`src/rtl/pipelined_addsub.sv`:
```
// ---------------------------------------------------------------------------------------------
// pipelined_addsub
//
// Pipelined carry-chain adder/subtractor for the 32-bit RISC ALU. A WIDTH-bit add is cut into
// STAGES equal slices of CHUNK bits. Stage k resolves slice k and hands its carry to stage k+1,
// so each cycle's critical path is only a CHUNK-bit add. The last stage is the output register.
//
// Subtraction is performed as A + ~B + ~c_in, which makes c_out a "no borrow" flag.
//
// Handshake: valid/ready on both sides. Stage k advances when it is empty or stage k+1
// advances, so bubbles collapse while the output is stalled. in_ready depends only on the
// stage valid bits and out_ready, never on in_valid.
//
// Ports:
//   clk        in   system clock, rising edge
//   rst_n      in   asynchronous active-low reset
//   in_valid   in   operand set presented
//   in_ready   out  an operand set can be accepted this cycle
//   a, b       in   operands (WIDTH bits)
//   c_in       in   carry-in (borrow-in when sub=1)
//   sub        in   0: a+b+c_in, 1: a-b-c_in
//   out_valid  out  output register holds a result
//   out_ready  in   consumer accepts the result this cycle
//   sum        out  result (WIDTH bits)
//   c_out      out  carry out of the MSB (for sub: 1 = no borrow)
//   overflow   out  signed two's-complement overflow
//   zero       out  sum == 0
// ---------------------------------------------------------------------------------------------
module pipelined_addsub #(
    parameter int unsigned WIDTH  = 32,
    parameter int unsigned STAGES = 4
) (
    input  logic             clk,
    input  logic             rst_n,
    input  logic             in_valid,
    output logic             in_ready,
    input  logic [WIDTH-1:0] a,
    input  logic [WIDTH-1:0] b,
    input  logic             c_in,
    input  logic             sub,
    output logic             out_valid,
    input  logic             out_ready,
    output logic [WIDTH-1:0] sum,
    output logic             c_out,
    output logic             overflow,
    output logic             zero
);

    localparam int unsigned CHUNK = WIDTH / STAGES;

    if ((STAGES < 1) || (STAGES > WIDTH) || ((WIDTH % STAGES) != 0)) begin : g_param_check
        $error("pipelined_addsub: WIDTH must be a multiple of STAGES and 1 <= STAGES <= WIDTH");
    end

    // -----------------------------------------------------------------------------------------
    // Per-stage state
    // -----------------------------------------------------------------------------------------
    logic [STAGES-1:0] valid_q, valid_d;
    logic [STAGES-1:0] carry_q, carry_d;
    logic [STAGES-1:0] a_msb_q, a_msb_d;
    logic [STAGES-1:0] b_msb_q, b_msb_d;

    // res_q[k] holds result slices 0..k; higher bits are still zero.
    logic [WIDTH-1:0]  res_q [STAGES];
    logic [WIDTH-1:0]  res_d [STAGES];

    // Unconsumed operand bits, pre-shifted so the next stage always works on bits [CHUNK-1:0].
    logic [WIDTH-1:0]  opa_q [STAGES];
    logic [WIDTH-1:0]  opa_d [STAGES];
    logic [WIDTH-1:0]  opb_q [STAGES];
    logic [WIDTH-1:0]  opb_d [STAGES];

    // -----------------------------------------------------------------------------------------
    // Per-stage inputs: stage 0 takes the ports, stage k takes stage k-1's registers
    // -----------------------------------------------------------------------------------------
    logic [WIDTH-1:0]  stg_a   [STAGES];
    logic [WIDTH-1:0]  stg_b   [STAGES];
    logic [WIDTH-1:0]  stg_res [STAGES];
    logic [CHUNK:0]    stg_sum [STAGES];
    logic [STAGES-1:0] stg_cin;
    logic [STAGES-1:0] stg_amsb;
    logic [STAGES-1:0] stg_bmsb;
    logic [STAGES-1:0] stg_load;

    for (genvar k = 0; k < STAGES; k++) begin : g_stage_in
        if (k == 0) begin : g_first
            assign stg_a[k]    = a;
            assign stg_b[k]    = sub ? ~b : b;
            // Borrow-in becomes an inverted carry-in.
            assign stg_cin[k]  = c_in ^ sub;
            assign stg_res[k]  = '0;
            assign stg_amsb[k] = a[WIDTH-1];
            assign stg_bmsb[k] = b[WIDTH-1] ^ sub;
            assign stg_load[k] = in_valid;
        end else begin : g_rest
            assign stg_a[k]    = opa_q[k-1];
            assign stg_b[k]    = opb_q[k-1];
            assign stg_cin[k]  = carry_q[k-1];
            assign stg_res[k]  = res_q[k-1];
            assign stg_amsb[k] = a_msb_q[k-1];
            assign stg_bmsb[k] = b_msb_q[k-1];
            assign stg_load[k] = valid_q[k-1];
        end

        // One CHUNK-bit slice add plus incoming carry; MSB of the result is the slice carry.
        assign stg_sum[k] = {1'b0, stg_a[k][CHUNK-1:0]}
                          + {1'b0, stg_b[k][CHUNK-1:0]}
                          + (CHUNK + 1)'(stg_cin[k]);
    end

    // -----------------------------------------------------------------------------------------
    // Advance chain: stage k moves when it is empty or its successor moves
    // -----------------------------------------------------------------------------------------
    logic [STAGES-1:0] adv;

    always_comb begin
        adv = '0;
        adv[STAGES-1] = ~valid_q[STAGES-1] | out_ready;
        for (int k = int'(STAGES) - 2; k >= 0; k--) begin
            adv[k] = ~valid_q[k] | adv[k+1];
        end
    end

    // -----------------------------------------------------------------------------------------
    // Next-state
    // -----------------------------------------------------------------------------------------
    always_comb begin
        valid_d = valid_q;
        carry_d = carry_q;
        a_msb_d = a_msb_q;
        b_msb_d = b_msb_q;
        res_d   = res_q;
        opa_d   = opa_q;
        opb_d   = opb_q;

        for (int k = 0; k < STAGES; k++) begin
            if (adv[k]) begin
                valid_d[k] = stg_load[k];
                // Data only moves with a real transaction; a bubble leaves the payload untouched.
                if (stg_load[k]) begin
                    res_d[k]                    = stg_res[k];
                    res_d[k][k*CHUNK +: CHUNK]  = stg_sum[k][CHUNK-1:0];
                    carry_d[k]                  = stg_sum[k][CHUNK];
                    opa_d[k]                    = stg_a[k] >> CHUNK;
                    opb_d[k]                    = stg_b[k] >> CHUNK;
                    a_msb_d[k]                  = stg_amsb[k];
                    b_msb_d[k]                  = stg_bmsb[k];
                end
            end
        end
    end

    // -----------------------------------------------------------------------------------------
    // State registers
    // -----------------------------------------------------------------------------------------
    always_ff @(posedge clk or negedge rst_n) begin
        if (!rst_n) begin
            valid_q <= '0;
            carry_q <= '0;
            a_msb_q <= '0;
            b_msb_q <= '0;
            for (int k = 0; k < STAGES; k++) begin
                res_q[k] <= '0;
                opa_q[k] <= '0;
                opb_q[k] <= '0;
            end
        end else begin
            valid_q <= valid_d;
            carry_q <= carry_d;
            a_msb_q <= a_msb_d;
            b_msb_q <= b_msb_d;
            res_q   <= res_d;
            opa_q   <= opa_d;
            opb_q   <= opb_d;
        end
    end

    // -----------------------------------------------------------------------------------------
    // Outputs, all taken from the last stage
    // -----------------------------------------------------------------------------------------
    assign in_ready  = adv[0];
    assign out_valid = valid_q[STAGES-1];
    assign sum       = res_q[STAGES-1];
    assign c_out     = carry_q[STAGES-1];
    // Operands of equal sign producing a result of the other sign. All-zero after reset.
    assign overflow  = (a_msb_q[STAGES-1] == b_msb_q[STAGES-1])
                     & (sum[WIDTH-1] != a_msb_q[STAGES-1]);
    assign zero      = ~|sum;

endmodule
```
`config.mk`:
```
export PLATFORM = ihp-sg13g2
export DESIGN_NAME = pipelined_addsub
export DESIGN_NICKNAME = d
export VERILOG_FILES = /design/src/rtl/pipelined_addsub.sv
export SDC_FILE = /design/constraint.sdc
export NUM_CORES = 1
export LEC_CHECK = 0
export ABC_CLOCK_PERIOD_IN_PS = 3480
export BUFFER_PORTS_ARGS = -buffer_cell sg13g2_buf_2
export CAP_MARGIN = 15
export CORE_MARGIN = 20
export CORE_UTILIZATION = 45
export DETAILED_ROUTE_END_ITERATION = 10
export PLACE_DENSITY = 0.62
export SLEW_MARGIN = 25
export SYNTH_ARGS = -nofsm -noshare
export SYNTH_HDL_FRONTEND = slang
export SYNTH_SLANG_ARGS = --single-unit
```
`constraint.sdc`:
```
create_clock -name clk -period 3.48 [get_ports clk]
set_input_delay 0.174 -clock clk [delete_from_list [all_inputs] [get_ports clk]]
set_output_delay 0.174 -clock clk [all_outputs]
set_load 0.005 [all_outputs]
```
==> flow_summary.yaml, run 1 <==
sta:
  timing.final.setup_violations: 0
  fanout_violations: 1
  setup_repair_after_global_routing_missed_its_margin: "no"
  final.period_utilization_pct: 51.03
  final.setup_skew_ns: 0.008980
  finalMaxSlewViolations: 0
  worst-slew-pin-transition_ns: 0.4020
  setup_tns_ns: 0
  final_critical_path_setup_slack_ns: 1.704
  timing.final.crit_period_ns: 1.776
  finalHoldViolations: 0
  max_clock_freq_mhz: 563.1
  slew_headroom_pct: 83.97
synthesis:
  synth_fp_nets: 901
  netlist_area_sq_um: 16550
  synth_top_area_share_pct: 55.04
  yosys.cell_count.top_type: "dfrbpq_1"
  ys.warnings.count: 1
  netlist-cell-type-count: 36
  syn_area_per_cell_sq_um: 19.92
  synth_top_flop_cell: "dfrbpq_1"
  netlist.top_cell.by_area: "dfrbpq_1"
  synth-xor-area-share_pct: 7.891
  yosys-mux-area-fraction_pct: 13.16
  syn-instance-count: 831
  ys_top_cells_by_area: "dfrbpq_1 (55%), mux2_1 (13%), xnor2_1 (5.7%)"
  synth.ff_latch_count: 186
  synth_simple_gate_area_share_pct: 11.17
  yosysSeqAreaShare_pct: 55.04
  synth_top_cells_by_count: "dfrbpq_1 (186), mux2_1 (118), nand2_1 (87), o21ai_1 (82), xnor2_1 (65)"
  synth_compound_gate_area_share_pct: 7.802
  main_combinational_cell_family_by_area_after_synthesis: "multiplexers"
die:
  tap-cell-count: 0
  dieHeight_um: 231.8
  placementRows: 50
  initial_core_util_pct: 45.73
  die_width_um: 231.8
  fp.coreArea_sq_um: 36200
  design.portCount: 107
  area_of_the_die_sq_um: 53730
final_layout:
  layout.cell_area.non_filler_sq_um: 19370
  final_layout_size_suffix_gt1_share_pct: 16.24
  seqCellArea_sq_um: 9112
  antenna_cells_inserted: 0
  nFillCells: 1971
  multi_input_gate_area_sq_um: 6626
  nets: 1082
  area_delta_synth_final_pct: 17.01
global_route:
  antenna_found_initial: 0
  grt_first_pass_wirelength_um: 41170
  largest_net_degree_at_the_start_of_global_routing: 17
  first_global_vias: 6387
  globalRouteOverflowTotal: 0
  groute.usage.overall_pct: 6.493
setup_path:
  regToRegEndpoint: "opb_q[112]"
  worst-setup-path-type: "reg -> reg"
  worstPathMaxFanout: 8
  critical_path_required_ns: 3.72
  timing.reg2reg.worst_path_depth: 10
  critical_path.endpoint_type: "flop"
  regToRegSetupSlack_ns: 1.70
  cp-start-kind: "flop"
  worst-endpoint-arrival_ns: 2.02
  worst_r2r_startpoint: "valid_q[2]"
place:
  detailedPlace.worstSlack_ns: 1.653
  detailedPlacementHpwl_um: 20480
  place.gp.congestion: 0.5333
  placement.cell_area_sq_um: 17310
  port_buffers: 106
run_status:
  run_status: "finished with violations"
  failed_checks: "fanout limit"
pwr:
  power.leakage_uw: 1.187
  power_density_nw_per_um2: 392.2
  vdd.ir_drop.worst_v: 0.005497
clock_network:
  cts.clk_slew.worst_paths_ns: 0.03
  clockBufferDepth: 3
  cts_tree: "done"
  post_cts.resized_instances: 0
  cts_htree_levels: 5
  total_setup_buffers_inserted_after_cts: 0
  cts_inserted_buffers: 49
  clock-root-buffer: "buf_8"
  clk-insertion-delay-late_ns: 0.37
  clock-sinks: 186
hold_path:
  min_delay_worst_endpoint: "opb_q[98]"
  worst_hold_startpoint: "b[10]"
  hold_path_class: "in -> reg"
  hold-path-cell-count: 3
route:
  detail_route.first_pass.iterations: 4
  drt_wl_cell_um: 25.55
  routed_via_density: 5.818
  postRouteAntennaNets: 0
  totalWireLength_um: 25960
  first_iter_violations: 180
  remaining_drc_errors: 0
  vias: 5911
flow_run:
  drv_cap: 0
-- layout by cell type, fill, tap and decap left out, types with 4 or more instances in the layout --
master         netlist  routed
a21o_1              12      12
a21oi_1             18      18
a221oi_1             9       9
a22oi_1              8       8
and2_1               9       9
and3_1               4       4
buf_1               56      69
buf_16               1      16
buf_2               15     106
buf_8                5      33
dfrbpq_1           186     186
dlygate4sd3_1        0      32
inv_1               19      25
mux2_1             118     118
nand2_1             87      87
nand2b_1            17      17
nand3_1             13      13
nand3b_1             7       7
nor2_1              17      17
nor2b_1              7       7
nor3_1              13      13
nor4_1              12      12
o21ai_1             82      82
or2_1                9       9
xnor2_1             65      65
xor2_1              25      25
-- how the worst max path moves through the flow --
| stage | endpoint | start |
|---|---|---|
| final | opb_q[112] | valid_q[2] |
| after global routing | opb_q[108] | valid_q[2] |
| after CTS | opb_q[112] | valid_q[2] |
| after detailed placement | opb_q[112] | out_ready |
| after global placement | opb_q[112] | out_ready |
| after floorplan | res_q[101] | b[0] |
-- metrics by stage --
step	instances	hold slack, ns	total power (uW)	utilization, %
floorplan	831	0.2621	5184	-
global placement	929	0.2742	5613	47.82
detailed placement	929	0.2785	5629	47.82
CTS	1010	0.001772	7667	53.24
global route	1016	0.001830	7978	53.51
finish	1016	0.01643	7596	53.51
-- layer usage --
metal   vias to the layer above  routed length, um  GRT usage, %
Metal1                     3345                  -             -
Metal2                     2550              12640         14.14
Metal3                       16              13230         12.00
Metal4                        0                 82             0
Metal5                        -                  0             0
-- flip-flops by register name, indices dropped and copies added (netlist names) --
name     count
b_msb_q      4
opa_q       45
sum         32
valid_q      4
res_q       48
carry_q      4
opb_q       45
a_msb_q      4
-- where the power goes --
part	internal, uW	switching, uW
sequential	3840	362
combinational	790	596
clock	1370	638
total	6000	1600
-- critical path: stages, from the launching register on --
cell,delay (ns)
dfrbpq_1,0.20
nand3b_1,0.23
nor2_1,0.17
nand2_1,0.15
nand2_1,0.09
buf_1,0.15
buf_1,0.18
buf_1,0.18
buf_1,0.17
nand2_1,0.08
o21ai_1,0.04
-- logic make-up after synthesis --
family / after synthesis
AO/OA/AOI/OAI: 130
XOR/XNOR: 90
buffers and inverters: 97
flip-flops: 186
multiplexers: 119
AND/OR/NAND/NOR: 209
-- cell type report --
type / instances / share of cell area [%]
clock buffers: 49 / 7.765
clock inverters: 6 / 0.1686
inverters: 20 / 0.5714
multi-input cells: 548 / 34.21
flip-flops and latches: 186 / 47.04
repair buffers: 207 / 10.25
-- repair_timing --
item / CTS / global route
endpoints found under the hold margin: 26 / 6
hold buffers: 26 / 6
setup endpoints to repair: 0 / 0
Power figures use the tool's default switching activity.
==> run 2, diff against run 1 <==
- ABC_CLOCK_PERIOD_IN_PS: 3480 -> 1900
- clock period: 3.48 -> 1.9 ns (I/O delays scaled with it)
==> flow_summary.yaml, run 2 (synthesized netlist as in run 1, its figures left out) <==
run_status:
  run_status: "finished with violations"
  failed_checks: "fanout limit"
place:
  placement.cell_area_sq_um: 17420
  port_buffers: 106
  detailedPlacementHpwl_um: 20370
  place.gp.congestion: 0.5309
  placed_cells_incl_taps: 943
die:
  area_of_the_die_sq_um: 53730
  design.portCount: 107
  placementRows: 50
  fp.coreArea_sq_um: 36200
  initial_core_util_pct: 45.73
  die_width_um: 231.8
  dieHeight_um: 231.8
  tap-cell-count: 0
setup_path:
  worst_r2r_startpoint: "valid_q[2]"
  critPathLaunch: "valid_q[2]"
  critical-path-slowest-cell: "nand3b_1"
  crit_path_frequent_cell: "nand2_1"
  critical_path.endpoint_type: "flop"
  regToRegSetupSlack_ns: 0.38
  cp-start-kind: "flop"
  worst-endpoint-arrival_ns: 1.76
  critical-path-max-stage-delay_ns: 0.22
  critical_path_required_ns: 2.14
  worstPathMaxFanout: 8
  worstPathCellList: "nand3b_1 > nor2_1 > nand2_1 > nand2_1 > buf_1 > buf_1 > nand2_1 > o21ai_1"
  worst-setup-path-type: "reg -> reg"
sta:
  setup_tns_ns: 0
  max_clock_freq_mhz: 657.3
  final.setup_skew_ns: 0.01408
  timing.final.setup_violations: 0
  worst-slew-pin-transition_ns: 0.3260
  setup_repair_after_global_routing_missed_its_margin: "no"
  timing.final.crit_period_ns: 1.521
  slew_headroom_pct: 87.00
  finalMaxSlewViolations: 0
  final.period_utilization_pct: 80.07
  finalHoldViolations: 0
  fanout_violations: 1
route:
  postRouteAntennaNets: 0
  remaining_drc_errors: 0
  totalWireLength_um: 26090
  routed_via_density: 5.800
  detailroute.wirelength.metal3_um: 13280
  first_iter_violations: 229
  drt_wl_cell_um: 24.83
  detail_route.first_pass.iterations: 6
  dr_wl_metal4_um: 257
  vias: 6096
  metal2_length_um: 12560
flow_run:
  drv_cap: 0
final_layout:
  layout.cell_area.non_filler_sq_um: 19820
  final_layout_size_suffix_gt1_share_pct: 16.08
  max_flop_register: "res_q"
  final_cells: 1051
  nets: 1117
  antenna_cells_inserted: 0
  largestRegisters: "res_q x48, opa_q x45, opb_q x45"
  area_delta_synth_final_pct: 19.74
  largest_register_ffs: 48
  mostFrequentLayoutCell: "dfrbpq_1"
  layout.cells.most_common_list: "dfrbpq_1 (186), mux2_1 (118), buf_2 (110)"
clock_network:
  cts_tree: "done"
  clk-insertion-delay-late_ns: 0.38
  cts.clk_slew.worst_paths_ns: 0.03
  clockBufferDepth: 3
  cts_inserted_buffers: 49
  post_cts_hold_buffer_count: 53
  post_cts.resized_instances: 0
  clock-root-buffer: "buf_8"
  clock-sinks: 186
  cts_htree_levels: 5
  total_setup_buffers_inserted_after_cts: 0
global_route:
  groute.usage.overall_pct: 6.493
  grt_first_pass_wirelength_um: 41230
  globalRouteOverflowTotal: 0
  antenna_found_initial: 0
  largest_net_degree_at_the_start_of_global_routing: 17
  first_global_vias: 6621
pwr:
  power.leakage_uw: 1.174
  power_density_nw_per_um2: 704.0
  vdd.ir_drop.worst_v: 0.01261
hold_path:
  worst_hold_startpoint: "c_in"
  hold_path_class: "in -> reg"
## run 2: worst max-delay path: cells and delay by family, from the launching register on
kind                   cells  cell delay, ns
and+or+nand+nor            5            0.77
buffers and inverters      2            0.36
DFF                        1            0.20
AOI/OAI and AO/OA          1            0.04
## run 2: area by class of cell
type / count / area, sq um
clock inverters: 6 / 32.66
inverters: 20 / 110.7
repair buffers: 242 / 2437
flip-flops and latches: 186 / 9112
fillers: 1925 / 16380
multi-input cells: 548 / 6626
clock buffers: 49 / 1504
## run 2: final timing paths
| check | to | depth (start not counted) |
|---|---|---|
| hold reg to reg | res_q[77] | 2 |
| setup reg to reg | opb_q[113] | 8 |
| setup / recovery | opb_q[113] | 8 |
| min in group asynchronous | sum[28] | 2 |
| hold / removal | res_q[96] | 4 |
| max in group asynchronous | res_q[45] | 5 |
## run 2: metal layers
metal	global-route usage, %	share of wire, %
Metal5	0	0
Metal3	11.97	51
Metal4	0	0.98
Metal2	14.19	48
## run 2: metrics by stage
stage	utilization (%)	hold WS [ns]	setup slack, ns	total power (uW)
global route	54.76	0.05837	0.1302	14660
floorplan	-	0.1918	0.7524	9494
detailed placement	48.13	0.2775	0.3899	10330
global placement	48.13	0.2744	0.4201	10290
finish	54.76	0.05978	0.3787	13960
CTS	54.76	0.04489	0.3725	14100
## run 2: report_power, final
group | switching [uW] | internal, uW
sequential | 650 | 7030
combinational | 1110 | 1480
clock | 1170 | 2510
total | 2930 | 11000
==> run 3, diff against run 2 <==
- ABC_AREA: default -> 1
- ABC_CLOCK_PERIOD_IN_PS: 1900 -> 1600
- clock period: 1.9 -> 1.6 ns (I/O delays scaled with it)
==> flow_summary.yaml, run 3 <==
synthesis:
  netlist.top_cell.by_area: "dfrbpq_1"
  synth_top_flop_cell: "dfrbpq_1"
  yosys.cell_count.top_type: "dfrbpq_1"
  synth_simple_gate_area_share_pct: 13.13
  yosys-mux-area-fraction_pct: 6.320
  yosysSeqAreaShare_pct: 58.78
  synth-xor-area-share_pct: 8.333
  synth_top_cells_by_count: "dfrbpq_1 (186), nand2_1 (147), o21ai_1 (92), buf_1 (60), inv_1 (56)"
  netlist_area_sq_um: 15500
  ys_top_cells_by_area: "dfrbpq_1 (59%), nand2_1 (6.9%), mux2_1 (6.3%)"
  ys.warnings.count: 1
  netlist-cell-type-count: 23
  synth_top_area_share_pct: 58.78
  synth_fp_nets: 912
  syn-instance-count: 842
  syn_area_per_cell_sq_um: 18.41
  synth_compound_gate_area_share_pct: 7.900
  main_combinational_cell_family_by_area_after_synthesis: "simple AND/OR/NAND/NOR gates"
  synth.ff_latch_count: 186
run_status:
  failed_checks: "fanout limit"
  run_status: "finished with violations"
setup_path:
  worstPathMaxFanout: 2
  critical-path-top-delay-family: "simple AND/OR/NAND/NOR gates"
  critical_path_required_ns: 1.85
  regToRegSetupSlack_ns: 0.16
  worst-endpoint-arrival_ns: 1.69
  worst_r2r_startpoint: "opb_q[64]"
  worst-setup-path-type: "reg -> reg"
  critical-path-slowest-cell: "dfrbpq_1"
  worstPathCellList: "xor2_1 > nand2_1 > o21ai_1 > nand2_1 > o21ai_1 > nand2_1 > nand2_1 > nand2_1 > nand2_2 > nand2_2 > nand2_2 > nand2_1 > nand2_2 > nand2_2 > nand2_1 > nand2b_1 > nand3_1 > nand2_1"
  cp.buffers_inverters: 0
  critical-path-max-stage-delay_ns: 0.19
  cp-start-kind: "flop"
  regToRegEndpoint: "res_q[55]"
  crit_path_frequent_cell: "nand2_1"
  timing.reg2reg.worst_path_depth: 18
  critical_path.endpoint_type: "flop"
route:
  first_iter_violations: 149
  routed_via_density: 5.440
  metal2_length_um: 12880
  vias: 5951
  dr_wl_metal4_um: 142
  detail_route.first_pass.iterations: 4
  postRouteAntennaNets: 0
  drt_wl_cell_um: 23.58
  remaining_drc_errors: 0
  detailroute.wirelength.metal3_um: 12770
  totalWireLength_um: 25800
global_route:
  groute.usage.overall_pct: 6.904
  globalRouteOverflowTotal: 0
  antenna_found_initial: 0
  grt_first_pass_wirelength_um: 40920
  first_global_vias: 6544
  largest_net_degree_at_the_start_of_global_routing: 17
sta:
  final_critical_path_setup_slack_ns: 0.1618
  final.period_utilization_pct: 89.89
  worst-slew-pin-transition_ns: 0.2913
  finalHoldViolations: 0
  max_clock_freq_mhz: 695.3
  finalMaxSlewViolations: 0
  timing.final.crit_period_ns: 1.438
  timing.final.setup_violations: 0
  slew_headroom_pct: 88.38
  final.setup_skew_ns: 0.01197
  fanout_violations: 1
final_layout:
  antenna_cells_inserted: 0
  final_core_util_pct: 57.14
  largest_register_ffs: 48
  final_cells: 1094
  layout.cells.most_common_list: "dfrbpq_1 (186), nand2_1 (146), buf_2 (118)"
  area_delta_synth_final_pct: 23.90
  nets: 1160
  max_flop_register: "res_q"
  mostFrequentLayoutCell: "dfrbpq_1"
  final_layout_size_suffix_gt1_share_pct: 19.38
  largestRegisters: "res_q x48, opa_q x45, opb_q x45"
die:
  initial_core_util_pct: 46.11
  area_of_the_die_sq_um: 50900
  dieHeight_um: 225.6
  die_width_um: 225.6
  fp.coreArea_sq_um: 33620
  tap-cell-count: 0
  design.portCount: 107
  placementRows: 48
pwr:
  power_density_nw_per_um2: 880.8
  power.leakage_uw: 1.046
  vdd.ir_drop.worst_v: 0.01376
hold_path:
  worst_hold_startpoint: "a[6]"
  hold-path-cell-count: 5
  hold_path_class: "in -> reg"
  min_delay_worst_endpoint: "res_q[103]"
place:
  detailedPlace.worstSlack_ns: 0.1438
  placed_cells_incl_taps: 986
  detailedPlacementHpwl_um: 19830
  place.gp.congestion: 0.5324
  port_buffers: 106
clock_network:
  clock-sinks: 186
  clockBufferDepth: 3
  cts_inserted_buffers: 49
  cts_htree_levels: 5
  clk-insertion-delay-late_ns: 0.38
  cts_tree: "done"
  cts.clk_slew.worst_paths_ns: 0.03
  clock-root-buffer: "buf_8"
flow_run:
  drv_cap: 0
==> run 3: changes by cell type in the layout (fill, tap and decap cells not counted), moves of 11 or more <==
cell	before	now
inv_1	25	62
nand2_1	87	146
nand2_2	0	34
nand2b_1	17	4
a21o_1	12	1
mux2_1	118	54
nor2_1	17	47
nor3_1	13	1
xnor2_1	65	54
a21oi_1	18	40
==> run 3: how the worst max path moves through the flow <==
stage               slack, ns  depth (start not counted)    endpoint       start
floorplan                0.29                         19  carry_q[3]   opa_q[32]
global placement         0.15                          9   opa_q[96]  valid_q[3]
detailed placement       0.14                         18   res_q[55]   opa_q[64]
CTS                      0.13                         18   res_q[55]   opa_q[64]
global route            -0.01                         18   res_q[55]   opa_q[64]
finish                   0.16                         18   res_q[55]   opb_q[64]
==> run 3: metrics by stage <==
| step | setup TNS, ns | total power, uW | hold slack (ns) | cell area (sq um) |
|---|---|---|---|---|
| after floorplan | 0 | 11410 | 0.1770 | 15500 |
| final | 0 | 16920 | 0.02892 | 19210 |
| after CTS | 0 | 17050 | 0.006078 | 19170 |
| after global placement | 0 | 12510 | 0.2634 | 16810 |
| after global routing | -0.009855 | 17770 | 0.003666 | 19210 |
| after detailed placement | 0 | 12570 | 0.2642 | 16820 |
==> run 3: power by group <==
part           switching (uW)  internal (uW)
registers                 697           8520
logic                    1670           1650
clock network            1400           2980
==> run 3: layer usage <==
| metal | vias up | GRT usage (%) | part of all wire (%) |
|---|---|---|---|
| Metal1 | 3354 | - | - |
| Metal3 | 26 | 12.39 | 50 |
| Metal2 | 2571 | 15.51 | 50 |
| Metal4 | 0 | 0 | 0.55 |
| Metal5 | - | 0 | 0 |
==> run 3: area by class of cell <==
type | count | area [sq um]
Inverter | 56 | 304.8
Sequential cell | 186 | 9112
Clock buffer | 49 | 1504
Clock inverter | 6 | 32.66
Timing Repair Buffer | 266 | 2718
Fill cell | 1752 | 14410
Multi-Input combinational cell | 531 | 5536
==> run 3: worst min-delay path: cells and delay by family <==
family	cells	cell delay [ns]
and+or+nand+nor	4	0.23
buffers and inverters	1	0.07
==> run 3: cell families after synthesis <==
| kind of cell | after synthesis |
|---|---|
| AND/OR/NAND/NOR | 254 |
| AO/OA/AOI/OAI | 134 |
| multiplexers | 54 |
| buffers and inverters | 125 |
| flip-flops | 186 |
| XOR/XNOR | 89 |
==> run 3: what timing repair did <==
action	in CTS	in global routing
endpoints found under the hold margin	50	1
setup endpoints to repair	0	36
setup buffers	0	2
gates resized for setup	0	1
hold buffers	50	1
